This design was run with a modified .lib file in place of the original IHP SG13G2 PDK's. Gate delays, capacitances and power were changed (see the excerpt below), so these are not the results of the original IHP SG13G2. The PDK's .lef, .gds and wire RC files are unchanged.

**config.mk**
```make
export PLATFORM = ihp-sg13g2
export DESIGN_NAME = fifo_v3
export DESIGN_NICKNAME = d
export VERILOG_FILES = /design/src/rtl/fifo_v3.sv
export SDC_FILE = /design/constraint.sdc
export NUM_CORES = 1
export LEC_CHECK = 0
export ABC_AREA = 1
export BUFFER_PORTS_ARGS = -buffer_cell sg13g2_buf_1
export CORE_MARGIN = 35
export CORE_UTILIZATION = 30
export CTS_CLUSTER_DIAMETER = 40
export DETAILED_ROUTE_END_ITERATION = 6
export LIB_FILES = /design/modified/sg13g2_stdcell_typ_1p20V_25C.lib
export PLACE_DENSITY = 0.54
export SETUP_SLACK_MARGIN = 0.15
export SYNTH_ARGS = -nofsm -noshare
export SYNTH_HDL_FRONTEND = slang
export SYNTH_SLANG_ARGS = --single-unit
```
**constraint.sdc**
```tcl
create_clock -name clk_i -period 2.73 [get_ports clk_i]
set_clock_uncertainty 0.2 [all_clocks]
set_input_delay 0.546 -clock clk_i [delete_from_list [all_inputs] [get_ports clk_i]]
set_output_delay 0.546 -clock clk_i [all_outputs]
set_load 0.005 [all_outputs]
```
**src/rtl/fifo_v3.sv**
```systemverilog
// fifo_v3: register-based synchronous FIFO with optional fall-through and flush.
module fifo_v3 #(
    parameter bit          FALL_THROUGH = 1'b0,
    parameter int unsigned DATA_WIDTH   = 32,
    parameter int unsigned DEPTH        = 8,
    parameter type         dtype        = logic [DATA_WIDTH-1:0],
    localparam int unsigned ADDR_DEPTH  = (DEPTH > 1) ? $clog2(DEPTH) : 1
) (
    input  logic                  clk_i,
    input  logic                  rst_i,
    input  logic                  flush_i,
    input  logic                  testmode_i,
    output logic                  full_o,
    output logic                  empty_o,
    output logic [ADDR_DEPTH-1:0] usage_o,
    input  dtype                  data_i,
    input  logic                  push_i,
    output dtype                  data_o,
    input  logic                  pop_i
);
    localparam int unsigned FIFO_DEPTH = (DEPTH > 0) ? DEPTH : 1;
    localparam logic [ADDR_DEPTH:0]   FULL_CNT = (ADDR_DEPTH + 1)'(FIFO_DEPTH);
    localparam logic [ADDR_DEPTH-1:0] LAST_PTR = ADDR_DEPTH'(FIFO_DEPTH - 1);
    logic [ADDR_DEPTH-1:0] read_ptr_q, write_ptr_q, read_ptr_d, write_ptr_d;
    logic [ADDR_DEPTH:0]   status_cnt_q, status_cnt_d;
    dtype                  mem_q [FIFO_DEPTH];
    logic                  bypass, do_push, do_pop, unused_testmode;
    assign unused_testmode = testmode_i;
    always_comb begin
        full_o       = status_cnt_q == FULL_CNT;
        empty_o      = (status_cnt_q == '0) && !(FALL_THROUGH && push_i);
        usage_o      = status_cnt_q[ADDR_DEPTH-1:0];
        bypass       = FALL_THROUGH && (status_cnt_q == '0) && push_i;
        data_o       = bypass ? data_i : mem_q[read_ptr_q];
        // A fall-through word that is popped immediately never touches storage.
        do_push      = push_i && !full_o && !(bypass && pop_i);
        do_pop       = pop_i && !empty_o && !bypass;
        write_ptr_d  = do_push ? ((write_ptr_q == LAST_PTR) ? '0 : write_ptr_q + 1'b1) : write_ptr_q;
        read_ptr_d   = do_pop ? ((read_ptr_q == LAST_PTR) ? '0 : read_ptr_q + 1'b1) : read_ptr_q;
        status_cnt_d = status_cnt_q + (ADDR_DEPTH + 1)'(do_push) - (ADDR_DEPTH + 1)'(do_pop);
    end
    always_ff @(posedge clk_i) begin
        if (rst_i) begin
            read_ptr_q   <= '0;
            write_ptr_q  <= '0;
            status_cnt_q <= '0;
            for (int i = 0; i < int'(FIFO_DEPTH); i++) mem_q[i] <= '0;
        end else if (flush_i) begin
            read_ptr_q   <= '0;
            write_ptr_q  <= '0;
            status_cnt_q <= '0;
        end else begin
            read_ptr_q   <= read_ptr_d;
            write_ptr_q  <= write_ptr_d;
            status_cnt_q <= status_cnt_d;
            if (do_push) mem_q[write_ptr_q] <= data_i;
        end
    end
`ifndef SYNTHESIS
    depth_legal: assert property (@(posedge clk_i) DEPTH > 0)
        else $error("fifo_v3: DEPTH must be greater than zero");
    push_full: assert property (@(posedge clk_i) disable iff (rst_i) !(push_i && full_o))
        else $warning("fifo_v3: push while full dropped");
    pop_empty: assert property (@(posedge clk_i) disable iff (rst_i) !(pop_i && empty_o))
        else $warning("fifo_v3: pop while empty ignored");
`endif
endmodule

```
**ihp-sg13g2_excerpts/config.mk**
```make
# Excerpt of ihp-sg13g2/config.mk
# The design's config.mk overrides what is set with ?=.
export DONT_USE_CELLS += \
sg13g2_lgcp_1 \
sg13g2_sighold \
sg13g2_slgcp_1 \
sg13g2_dfrbp_2
export MIN_ROUTING_LAYER    ?= Metal2
export MAX_ROUTING_LAYER    ?= Metal5
```
**ihp-sg13g2_excerpts/tech.lef**
```lef
# Excerpt of ihp-sg13g2/lef/sg13g2_tech.lef
LAYER Metal1
  TYPE ROUTING ;
  DIRECTION HORIZONTAL ;
  PITCH 0.42 ;
  WIDTH 0.16 ;
END Metal1
LAYER Metal2
  TYPE ROUTING ;
  DIRECTION VERTICAL ;
  PITCH 0.48 ;
  WIDTH 0.20 ;
END Metal2
LAYER Metal3
  TYPE ROUTING ;
  DIRECTION HORIZONTAL ;
  PITCH 0.42 ;
  WIDTH 0.20 ;
END Metal3
LAYER Metal4
  TYPE ROUTING ;
  DIRECTION VERTICAL ;
  PITCH 0.48 ;
  WIDTH 0.20 ;
END Metal4
LAYER Metal5
  TYPE ROUTING ;
  DIRECTION HORIZONTAL ;
  PITCH 0.42 ;
  WIDTH 0.20 ;
END Metal5
# Excerpt of ihp-sg13g2/lef/sg13g2_stdcell.lef
SITE CoreSite
  CLASS CORE ;
  SIZE 0.48 BY 3.78 ;
END CoreSite
```
**ihp-sg13g2_excerpts/setRC.tcl**
```tcl
# Excerpt of ihp-sg13g2/setRC.tcl
# kohm/um and pF/um, for estimates until the routed wires are extracted.
set_layer_rc -layer Metal2 -resistance 2.53519E-03 -capacitance 1.69121E-04
set_layer_rc -layer Metal3 -resistance 1.54329E-03 -capacitance 1.82832E-04
set_layer_rc -layer Metal4 -resistance 6.31424E-04 -capacitance 1.66454E-04
set_layer_rc -layer Metal5 -resistance 6.84051E-04 -capacitance 8.57431E-05
set_wire_rc -signal -resistance 2.07259E-03 -capacitance 1.73072E-04
set_wire_rc -clock -resistance 2.48603E-03 -capacitance 1.44812E-04
```
**ihp-sg13g2_excerpts/modified/cells.lib**
```liberty
/* modified .lib (not the original values) */
/* An excerpt, not the whole library; the values are the modified ones that the flow read. Cells:
   for some kinds of gate, the type with the most total area after synthesis of run 1. Some cells of
   the worst setup path after synthesis of run 1 are included. Some of that path's arcs have their
   delay table, with only the index points near the path's slews and loads. Further tables are
   examples, with their first few index points only. Other cells, attributes and tables are omitted.
   */
/* /design/modified/sg13g2_stdcell_typ_1p20V_25C.lib (modified) */
library (sg13g2_stdcell_typ_1p20V_25C) {
  delay_model : table_lookup;
  capacitive_load_unit (1,pf);
  leakage_power_unit : "1pW";
  time_unit : "1ns";
  voltage_unit : "1V";
  nom_voltage : 1.2;
  power_lut_template (POWER_7x7ds1) {
    variable_1 : input_transition_time;
    variable_2 : total_output_net_capacitance;
  }
  lu_table_template (TIMING_DELAY_7x7ds1) {
    variable_1 : input_net_transition;
    variable_2 : total_output_net_capacitance;
  }
  power_lut_template (passive_POWER_7x1ds1) {
    variable_1 : input_transition_time;
  }
  cell (sg13g2_a21oi_1) {
    area : 9.072;
    cell_leakage_power : 156.833;
    pin (Y) {
      direction : "output";
      function : "!((A1*A2)+B1)";
      timing () {
        related_pin : "A1";
        timing_sense : negative_unate;
        timing_type : combinational;
        cell_rise (TIMING_DELAY_7x7ds1) {
          index_1 ("0.0186, 0.0966");
          index_2 ("0.001, 0.0234");
          values ( \
            "0.0318989, 0.121518", \
            "0.0494005, 0.14359" \
          );
        }
      }
    }
    pin (A1) {
      direction : "input";
      capacitance : 0.00352629;
    }
    pin (A2) {
      direction : "input";
      capacitance : 0.0035679;
    }
    pin (B1) {
      direction : "input";
      capacitance : 0.0033676;
    }
  }
  cell (sg13g2_and2_1) {
    area : 9.072;
    cell_leakage_power : 231.185;
    pin (X) {
      direction : "output";
      function : "(A*B)";
      timing () {
        related_pin : "A";
        timing_sense : positive_unate;
        timing_type : combinational;
        cell_rise (TIMING_DELAY_7x7ds1) {
          index_1 ("0.0186, 0.0966");
          index_2 ("0.001, 0.0234, 0.039");
          values ( \
            "0.0556899, 0.113469, 0.150179", \
            "0.0827292, 0.141326, 0.177972" \
          );
        }
      }
    }
    pin (A) {
      direction : "input";
      capacitance : 0.00200862;
    }
    pin (B) {
      direction : "input";
      capacitance : 0.00200353;
    }
  }
  cell (sg13g2_buf_16) {
    area : 45.36;
    cell_leakage_power : 1676.32;
    pin (X) {
      direction : "output";
      function : "A";
    }
    pin (A) {
      direction : "input";
      capacitance : 0.0196074;
    }
  }
  cell (sg13g2_buf_8) {
    area : 23.5872;
    pin (X) {
      direction : "output";
      function : "A";
      timing () {
        related_pin : "A";
        timing_sense : positive_unate;
        timing_type : combinational;
        cell_fall (TIMING_DELAY_7x7ds1) {
          index_1 ("0.0186, 0.0966");
          index_2 ("0.001, 0.1872, 0.312");
          values ( \
            "0.051063, 0.104153, 0.133085", \
            "0.0811604, 0.13523, 0.16421" \
          );
        }
      }
    }
    pin (A) {
      direction : "input";
      capacitance : 0.00985065;
    }
  }
  cell (sg13g2_dfrbpq_1) {
    area : 48.9888;
    cell_leakage_power : 617.724;
    pin (Q) {
      direction : "output";
      function : "IQ";
      timing () {
        related_pin : "CLK";
        timing_sense : non_unate;
        timing_type : rising_edge;
        cell_rise (TIMING_DELAY_7x7ds1) {
          index_1 ("0.0186, 0.0966, 0.174");
          index_2 ("0.001, 0.0234");
          values ( \
            "0.14537, 0.206047", \
            "0.180311, 0.241523", \
            "0.204183, 0.265283" \
          );
        }
      }
    }
    pin (CLK) {
      direction : "input";
      capacitance : 0.00224344;
      internal_power () {
        rise_power (passive_POWER_7x1ds1) {
          index_1 ("0.0186, 0.0966, 0.174");
          values ( \
            "0.0108259, 0.0104473, 0.0104732" \
          );
        }
      }
    }
    pin (D) {
      direction : "input";
      capacitance : 0.00114989;
    }
    pin (RESET_B) {
      direction : "input";
      capacitance : 0.00412019;
    }
    ff (IQ,IQN) {
      clear : "RESET_B'";
      clocked_on : "CLK";
      next_state : "D";
    }
  }
  cell (sg13g2_inv_1) {
    area : 5.4432;
    cell_leakage_power : 143.017;
    pin (Y) {
      direction : "output";
      function : "!(A)";
    }
    pin (A) {
      direction : "input";
      capacitance : 0.00301082;
    }
  }
  cell (sg13g2_inv_8) {
    area : 18.144;
    pin (Y) {
      direction : "output";
      function : "!(A)";
      timing () {
        related_pin : "A";
        timing_sense : negative_unate;
        timing_type : combinational;
        cell_fall (TIMING_DELAY_7x7ds1) {
          index_1 ("0.0966, 0.174, 0.3294");
          index_2 ("0.001, 0.1872");
          values ( \
            "0.0345041, 0.130853", \
            "0.0429789, 0.168534", \
            "0.0535259, 0.224899" \
          );
        }
      }
    }
    pin (A) {
      direction : "input";
      capacitance : 0.0235732;
    }
  }
  cell (sg13g2_mux2_1) {
    area : 18.144;
    cell_leakage_power : 283.29;
    pin (X) {
      direction : "output";
      function : "(!S*A0)+(S*A1)";
      timing () {
        related_pin : "A0";
        timing_sense : positive_unate;
        timing_type : combinational;
        cell_rise (TIMING_DELAY_7x7ds1) {
          index_1 ("0.0186, 0.0966");
          index_2 ("0.001, 0.0234, 0.039");
          values ( \
            "0.0668757, 0.126655, 0.16423", \
            "0.0969375, 0.156998, 0.194655" \
          );
        }
      }
    }
    pin (A0) {
      direction : "input";
      capacitance : 0.00244688;
    }
    pin (A1) {
      direction : "input";
      capacitance : 0.00253846;
    }
    pin (S) {
      direction : "input";
      capacitance : 0.00444427;
    }
  }
  cell (sg13g2_nand2_1) {
    area : 7.2576;
    cell_leakage_power : 140.555;
    pin (Y) {
      direction : "output";
      function : "!(A*B)";
      internal_power () {
        related_pin : "B";
        rise_power (POWER_7x7ds1) {
          index_1 ("0.0186, 0.0966, 0.174");
          index_2 ("0.001, 0.0234, 0.039");
          values ( \
            "0.00291559, 0.00313611, 0.00309922", \
            "0.00268757, 0.00293264, 0.00294041", \
            "0.00286146, 0.00284047, 0.00289593" \
          );
        }
      }
    }
    pin (A) {
      direction : "input";
      capacitance : 0.0023376;
    }
    pin (B) {
      direction : "input";
      capacitance : 0.00241228;
    }
  }
  cell (sg13g2_nand2_2) {
    area : 10.8864;
    pin (Y) {
      direction : "output";
      function : "!(A*B)";
      timing () {
        related_pin : "A";
        timing_sense : negative_unate;
        timing_type : combinational;
        cell_fall (TIMING_DELAY_7x7ds1) {
          index_1 ("0.0186, 0.0966");
          index_2 ("0.001, 0.0468, 0.078");
          values ( \
            "0.0227624, 0.105359, 0.159888", \
            "0.0399046, 0.139306, 0.194497" \
          );
        }
      }
    }
    pin (A) {
      direction : "input";
      capacitance : 0.00452921;
    }
    pin (B) {
      direction : "input";
      capacitance : 0.00462764;
    }
  }
  cell (sg13g2_nor2_1) {
    area : 7.2576;
    cell_leakage_power : 179.944;
    pin (Y) {
      direction : "output";
      function : "!(A+B)";
    }
    pin (A) {
      direction : "input";
      capacitance : 0.00322312;
    }
    pin (B) {
      direction : "input";
      capacitance : 0.0030942;
    }
  }
  cell (sg13g2_nor2b_2) {
    area : 12.7008;
    pin (Y) {
      direction : "output";
      function : "!(A+!B_N)";
      timing () {
        related_pin : "A";
        timing_sense : negative_unate;
        timing_type : combinational;
        cell_rise (TIMING_DELAY_7x7ds1) {
          index_1 ("0.0186, 0.0966");
          index_2 ("0.001, 0.0468");
          values ( \
            "0.0181259, 0.0984816", \
            "0.0302701, 0.119323" \
          );
        }
      }
    }
    pin (A) {
      direction : "input";
      capacitance : 0.00601195;
    }
    pin (B_N) {
      direction : "input";
      capacitance : 0.0028413;
    }
  }
  cell (sg13g2_o21ai_1) {
    area : 9.072;
    cell_leakage_power : 130.439;
    pin (Y) {
      direction : "output";
      function : "!((A1+A2)*B1)";
      timing () {
        related_pin : "A2";
        timing_sense : negative_unate;
        timing_type : combinational;
        cell_rise (TIMING_DELAY_7x7ds1) {
          index_1 ("0.0186, 0.0966, 0.174");
          index_2 ("0.001, 0.0234");
          values ( \
            "0.0391841, 0.144964", \
            "0.0588913, 0.168835", \
            "0.0727231, 0.192153" \
          );
        }
      }
      internal_power () {
        related_pin : "B1";
        rise_power (POWER_7x7ds1) {
          index_1 ("0.0186, 0.0966");
          index_2 ("0.001, 0.0234");
          values ( \
            "0.00269278, 0.00350936", \
            "0.00244892, 0.00313407" \
          );
        }
      }
    }
    pin (A1) {
      direction : "input";
      capacitance : 0.00364127;
    }
    pin (A2) {
      direction : "input";
      capacitance : 0.00360785;
    }
    pin (B1) {
      direction : "input";
      capacitance : 0.0034664;
    }
  }
  cell (sg13g2_tiehi) {
    area : 7.2576;
    cell_leakage_power : 60.9694;
    pin (L_HI) {
      direction : "output";
      function : "1";
    }
  }
  cell (sg13g2_xor2_1) {
    area : 14.5152;
    cell_leakage_power : 219.932;
    pin (X) {
      direction : "output";
      function : "(A^B)";
      timing () {
        related_pin : "A";
        timing_sense : non_unate;
        timing_type : combinational;
        cell_rise (TIMING_DELAY_7x7ds1) {
          index_1 ("0.0186, 0.0966");
          index_2 ("0.001, 0.0234, 0.039");
          values ( \
            "0.0557899, 0.181134, 0.266981", \
            "0.0829726, 0.212579, 0.298706" \
          );
        }
      }
    }
    pin (A) {
      direction : "input";
      capacitance : 0.00442386;
    }
    pin (B) {
      direction : "input";
      capacitance : 0.00395442;
    }
  }
}
```
Results with the modified .lib:
Use of the excerpt's cells after synthesis of run 1
Instances and area: dfrbpq_1 (count 269, area of all instances 13178.0 um^2); o21ai_1 (count 357, area of all instances 3238.7 um^2); nand2_1 (count 209, area of all instances 1516.8 um^2); a21oi_1 (count 135, area of all instances 1224.7 um^2); nand2_2 (count 94, area of all instances 1023.3 um^2); inv_1 (count 142, area of all instances 772.9 um^2); mux2_1 (count 32, area of all instances 580.6 um^2); buf_16 (count 10, area of all instances 453.6 um^2); buf_8 (count 12, area of all instances 283.0 um^2); nor2_1 (count 22, area of all instances 159.7 um^2); xor2_1 (count 2, area of all instances 29.0 um^2); nor2b_2 (count 2, area of all instances 25.4 um^2); inv_8 (count 1, area of all instances 18.1 um^2); and2_1 (count 1, area of all instances 9.1 um^2); tiehi (count 1, area of all instances 7.3 um^2); types not in the excerpt (11) (count 140, area of all instances 1294.3 um^2); total (count 1429, area of all instances 23814.6 um^2).

Worst setup path after synthesis of run 1, arc by arc
Ideal clock, no wire load.

Path type: input-to-reg. Arrival at the input port: 0.5460 ns.

Arcs: buf_16 (timing arc A->X, edges fall->fall, input slew 0.0000 ns, load 0.0450 pF, cell delay 0.0503 ns); nor2_2 (timing arc A->Y, edges fall->rise, input slew 0.0192 ns, load 0.0382 pF, cell delay 0.0883 ns); inv_8 (timing arc A->Y, edges rise->fall, input slew 0.1019 ns, load 0.0340 pF, cell delay 0.0525 ns); nor2b_2 (timing arc A->Y, edges fall->rise, input slew 0.0363 ns, load 0.0120 pF, cell delay 0.0406 ns); inv_4 (timing arc A->Y, edges rise->fall, input slew 0.0410 ns, load 0.0126 pF, cell delay 0.0320 ns); nor2_2 (timing arc A->Y, edges fall->rise, input slew 0.0219 ns, load 0.0340 pF, cell delay 0.0817 ns); nand2_2 (timing arc A->Y, edges rise->fall, input slew 0.0934 ns, load 0.0097 pF, cell delay 0.0579 ns); buf_8 (timing arc A->X, edges fall->fall, input slew 0.0440 ns, load 0.0646 pF, cell delay 0.0791 ns); buf_16 (timing arc A->X, edges fall->fall, input slew 0.0325 ns, load 0.0341 pF, cell delay 0.0612 ns); o21ai_1 (timing arc A2->Y, edges fall->rise, input slew 0.0185 ns, load 0.0011 pF, cell delay 0.0398 ns).

Arrival: 1.1296 ns. Data required time: 2.4174 ns. Slack: 1.2878 ns.

Results with the modified .lib:
==> run_results.csv, run 1 <==
group,metric,value,unit
outcome,status,"complete, but fails checks",
outcome,violations,"max-fanout violations",
layout,final_cell_mix,"o21ai_1 (357), dfrbpq_1 (269), tiehi (269), buf_1 (219), nand2_1 (209)",
sta,fmax,456,MHz
route,ant_nets,0,
critical_path,cp-start-kind,"register",
cts,cts-root-buf,"buf_16",
critical_path,crit_family,"buffers and inverters",
layout,antenna_cells,0,
logic_synthesis,synth-simple-area-share,0.123,
logic_synthesis,synth_comb_area_leader,"compound AO/OA/AOI/OAI gates",
critical_path,path_cells,"buf_1 -> buf_1 -> buf_1 -> buf_1 -> a21oi_1 -> a22oi_1 -> buf_1",
global_routing,grt_pass1_wl,77100,um
cts,clock_sinks,269,
logic_synthesis,synth_compound_area_frac,0.204,
route,drt_iter0_markers,354,
logic_synthesis,yosysWarningCount,1,
job,drv_cap,0,
global_routing,antenna_found_initial,0,
die,tap_cells,0,
layout,instances_no_fill,1928,
place,dp.cells,1809,
logic_synthesis,synth_top_area_frac,0.553,
logic_synthesis,syn_area,0.0238,mm^2
die,std_cell_rows,73,
sta,tns,0,ns
layout,layout_commonest_cell,"o21ai_1",
layout,syn_to_final_growth,26.4,%
critical_path,worstSetupPathType,"reg -> out",
die,die_w,352,um
critical_path,rr_startpoint,"status_cnt_q[2]",
critical_path,cp_max_fo,8,
logic_synthesis,syn_avg_cell_area,16.7,um^2
power,seqPwrFrac,0.369,
global_routing,grt_pass1_vias,10892,
cts,clockBufferDepth,3,
cts,clock_latency,0.25,ns
route,wl_metal2,25100,um
place,place.gp.congestion,0.499,
sta,worstMarginPinSlew,0.346,ns
cts,h-tree-depth,4,
cts,postCtsSetupBuffers,0,
power,switching_power,1.96,mW
power,p_clk_frac,0.609,
sta,min_period,2.19,ns
logic_synthesis,synth.area.mux_share,0.0244,
critical_path,critical_path_buf_inv_count,5,
layout,fin_util,0.388,
logic_synthesis,ys_ff_latch,269,
logic_synthesis,synth_xor_xnor_area_share,0.00122,
power,sw_frac_of_total,0.136,
critical_path,cp_slowest_cell,"dfrbpq_1",
critical_path,critPathMaxStageDelay,0.26,ns
critical_path,crit_arrival,1.45,ns
cts,postCtsResizedCells,0,
power,p_leak,3370,nW
power,power.total,14.4,mW
route,vias,10413,
critical_path,cp-end-kind,"output pin",
layout,nFillCells,4880,
sta,hold_viol_final,0,
global_routing,grt_max_degree,17,
cts,cts_tree,"built",
die,die-area,0.124,mm^2
power,p_int,12.4,mW
cts,cts-buffers-inserted,78,
sta,drv_slew,0,
cts,hold_buffers,0,
critical_path,worstPathRequired,1.98,ns
power,peakVddDrop,11.4,mV
logic_synthesis,syn_inst,1429,
die,num_io_pins,75,
route,routed-wl-metal4,551,um
min_path,hold_start,"mem_q[4][1]",
global_routing,track_usage,0.0534,
logic_synthesis,seq_area_frac_synth,0.553,
layout,drive_above_1_share,0.116,
power,p_per_area,479,mW/mm^2
route,wl,50100,um
logic_synthesis,synth-main-ff-cell,"dfrbpq_1",
logic_synthesis,synth_cell_type_count,26,
die,dieHeight,352,um
route,first_pass_iters,4,
logic_synthesis,synth_top_cell_by_area,"dfrbpq_1",
power,pwr-share-comb,0.023,
route,wl_metal3,24500,um
sta,setup_violations,0,
sta,drv_fanout,1,
die,core-area,0.0776,mm^2
route,routedWlPerCell,26.0,um
place,hpwlAfterDp,37100,um
sta,fin_crit_sh,0.804,
cts,cts.clk_slew.worst_paths,0.02,ns
min_path,min_path_type,"reg -> reg",
place,io_buffers,73,
critical_path,crit_top_cell,"buf_1",
sta,relSlewSlack,0.862,
route,via_per_inst,5.40,
sta,holdWs,0.0425,ns
die,start_util,0.307,
logic_synthesis,synthTopCellsByArea,"dfrbpq_1 (55%), o21ai_1 (14%), nand2_1 (6.4%), a21oi_1 (5.1%), nand2_2 (4.3%)",
route,drcViolationCount,0,
global_routing,grt_overflow,0,
layout,final_nets,1927,
sta,rsz0062_at_grt,"false",
==> metal layers <==
layer / GRT usage / share of wire / vias up
Metal1: - / - / 5642
Metal2: 0.120 / 0.50 / 4662
Metal3: 0.0957 / 0.49 / 106
Metal4: 0.000171 / 0.011 / 3
Metal5: 0 / 0.0016 / -
==> stage by stage <==
| stage | setup WS [ns] | area (um^2) |
|---|---|---|
| floorplan | 1.29 | 25800 |
| global placement | 0.805 | 25900 |
| detailed placement | 0.781 | 25900 |
| CTS | 0.473 | 30100 |
| global route | 0.370 | 30100 |
| finish | 0.535 | 30100 |
==> registers in the layout, summed over array words and instances (netlist names), named ones only <==
| signal | cells |
|---|---|
| mem_q | 256 |
| read_ptr_q | 3 |
| write_ptr_q | 3 |
| status_cnt_q | 4 |
==> kinds of logic (layout without fill, tap and decap cells) <==
logic type	Yosys count	after routing
multiplexers	32	32
other	1	269
buffers and inverters	249	480
flip-flops	269	269
AND/OR/NAND/NOR	348	348
XOR/XNOR	2	2
AO/OA/AOI/OAI	528	528
==> final timing paths <==
check | to | depth (start not counted) | slack (ns)
worst max-delay path | data_o[30] | 7 | 0.54
worst min-delay path | mem_q[4][1] | 2 | 0.04
worst max register to register | mem_q[1][31] | 8 | 1.23
worst min register to register | mem_q[4][1] | 2 | 0.04
==> power groups by stage <==
stage	Sequential, mW	Clock [mW]	Combinational [mW]
2_1_floorplan	5.34	0	0.221
3_3_place_gp	5.34	0	0.331
3_5_place_dp	5.34	0	0.332
4_1_cts	5.31	8.82	0.334
5_1_grt	5.31	9.02	0.378
6_report	5.31	8.77	0.330
==> Yosys cell counts (3+ instances only) <==
library cell and number:
nor2_2 4, nor2b_1 4, mux2_1 32, a21oi_2 4, o21ai_1 357, nand2_2 94
buf_8 12, buf_16 10, buf_2 32, nand2_1 209, buf_4 3, buf_1 47
dfrbpq_1 269, inv_1 142, nor2_1 22, a22oi_1 32, nor3_1 11, a21oi_1 135
==> cell type report <==
type | count | area, um^2 | share of cell area
tie | 269 | 1950 | 0.0649
clock inverter | 11 | 90.7 | 0.00301
sequential | 269 | 13200 | 0.438
timing repair buffer | 216 | 1600 | 0.0531
inverter | 145 | 809 | 0.0269
multi-input combinational | 910 | 8410 | 0.279
clock buffer | 108 | 4060 | 0.135
==> tightest hold or removal path, delay by kind of cell (launching register included) <==
kind	cells	cell delay (ns)
and+or+nand+nor	1	0.03
DFF	1	0.16
AOI/OAI and AO/OA	1	0.02
No activity file was read; power rests on OpenSTA's default activity.
==> inputs of run 2 (changes only) <==
clock period = 2.3 ns   (was 2.73 ns; I/O delays follow)
Results with the modified .lib:
==> run_results.csv, run 2 (synthesized netlist as in run 1, its figures left out) <==
group,metric,value,unit
outcome,status,"complete, but fails checks",
outcome,violations,"max-fanout violations",
global_routing,grt_max_degree,17,
route,ant_nets,0,
place,io_buffers,73,
route,drcViolationCount,0,
route,wl,50700,um
job,drv_cap,0,
global_routing,track_usage,0.0536,
min_path,hold_start,"mem_q[4][1]",
sta,rsz0062_at_grt,"false",
place,dp.cells,1814,
cts,cts-root-buf,"buf_16",
layout,antenna_cells,0,
sta,drv_slew,0,
critical_path,rr_startpoint,"status_cnt_q[2]",
route,via_per_inst,5.40,
die,die-area,0.124,mm^2
min_path,min_path_type,"reg -> reg",
cts,postCtsSetupBuffers,0,
layout,final_cell_mix,"o21ai_1 (357), tiehi (269), dfrbpq_1 (268), buf_1 (219), nand2_1 (209)",
die,dieHeight,352,um
critical_path,crit_top_cell,"buf_1",
critical_path,reg2reg_depth,9,
critical_path,critPathMaxStageDelay,0.25,ns
layout,seqCellArea,0.0132,mm^2
cts,clock_latency,0.26,ns
sta,drv_fanout,1,
cts,cts-buffers-inserted,82,
sta,hold_viol_final,0,
layout,largest_reg_flops,256,
critical_path,critical_path_buf_inv_count,5,
global_routing,grt_pass1_vias,11211,
layout,final_nets,1936,
layout,instances_no_fill,1954,
cts,cts.clk_slew.worst_paths,0.02,ns
layout,layout_commonest_cell,"o21ai_1",
sta,fmax,503,MHz
sta,min_period,1.99,ns
critical_path,path_cells,"buf_2 -> buf_1 -> buf_1 -> buf_1 -> a21oi_1 -> a22oi_1 -> buf_1",
critical_path,rrSetupSlack,0.85,ns
sta,relSlewSlack,0.870,
sta,fin_ws,0.310,ns
global_routing,grt_pass1_wl,77300,um
global_routing,grt_overflow,0,
die,core-area,0.0776,mm^2
min_path,hold_path_depth,2,
place,place_area,0.0260,mm^2
route,routedWlPerCell,26.0,um
die,die_w,352,um
place,post-place-ws,0.497,ns
layout,multi_input_area,0.00841,mm^2
layout,stdcell_area,0.0309,mm^2
layout,top_regs,"mem_q (256), status_cnt_q (4)",
critical_path,cp_slowest_cell,"dfrbpq_1",
power,peakVddDrop,14.1,mV
global_routing,antenna_found_initial,0,
sta,worstMarginPinSlew,0.327,ns
sta,holdWs,0.0434,ns
critical_path,worstPathRequired,1.64,ns
critical_path,cp_max_fo,8,
cts,h-tree-depth,4,
sta,tns,0,ns
layout,largest_register,"mem_q",
die,num_io_pins,75,
cts,clock_sinks,269,
critical_path,worstSetupPathType,"reg -> out",
die,tap_cells,0,
die,start_util,0.307,
cts,clockBufferDepth,3,
route,first_pass_iters,4,
layout,syn_to_final_growth,29.7,%
critical_path,crit_family,"buffers and inverters",
power,p_leak,3340,nW
min_path,min_to,"mem_q[4][1]",
place,place.gp.congestion,0.499,
place,hpwlAfterDp,37300,um
die,std_cell_rows,73,
critical_path,rr_endpoint,"mem_q[1][30]",
sta,setup_violations,0,
layout,drive_above_1_share,0.128,
route,vias,10555,
sta,fin_crit_sh,0.865,
cts,cts_tree,"built",
critical_path,cp-end-kind,"output pin",
layout,nFillCells,4857,
critical_path,crit_arrival,1.33,ns
critical_path,cp-start-kind,"register",
power,p_per_area,608,mW/mm^2
route,drt_iter0_markers,385,
## run 2: area by class of cell
class	count	area share
Timing Repair Buffer	221	0.0540
Clock buffer	129	0.155
Multi-Input combinational cell	910	0.272
Inverter	145	0.0262
Clock inverter	11	0.00270
Tie cell	269	0.0632
Sequential cell	269	0.427
## run 2: per-stage QoR
step                utilization  power, mW
finish                    0.398       18.8
global placement          0.335       6.73
global route              0.398       19.1
CTS                       0.398       18.8
detailed placement        0.335       6.73
floorplan                     -       6.59
## run 2: worst register-to-register path, delay by kind of cell, from the launching register on
kind | cells | stage delay (ns)
buffers and inverters | 2 | 0.36
AND/OR/NAND/NOR | 5 | 0.30
AO/OA/AOI/OAI | 2 | 0.25
flip-flops | 1 | 0.22
## run 2: where the power goes
group          total, mW  switching [mW]  internal (mW)
Sequential          6.31          0.0176           6.29
Combinational      0.392           0.274          0.118
Clock               12.1            2.25           9.82
## run 2: worst max-delay path by stage
stage                    to  slack (ns)  depth (start not counted)
2_1_floorplan  mem_q[4][10]        0.94                         10
3_3_place_gp   mem_q[0][26]        0.51                          9
3_5_place_dp   mem_q[0][24]        0.50                          9
4_1_cts           data_o[1]        0.22                          7
5_1_grt          data_o[30]        0.16                          7
6_report         data_o[30]        0.31                          7
## run 2: metal layers
| layer | track usage | up-vias | wire length (um) |
|---|---|---|---|
| Metal2 | 0.117 | 4780 | 25200 |
| Metal5 | 0 | - | 25 |
| Metal4 | 0 | 6 | 405 |
| Metal3 | 0.0983 | 86 | 25100 |
| Metal1 | - | 5683 | - |
## run 2: timing repair
| action | 4_1_cts | 5_1_grt |
|---|---|---|
| setup endpoints to repair | 0 | 4 |
| gates resized for setup | 0 | 2 |
| hold buffers | 0 | 0 |
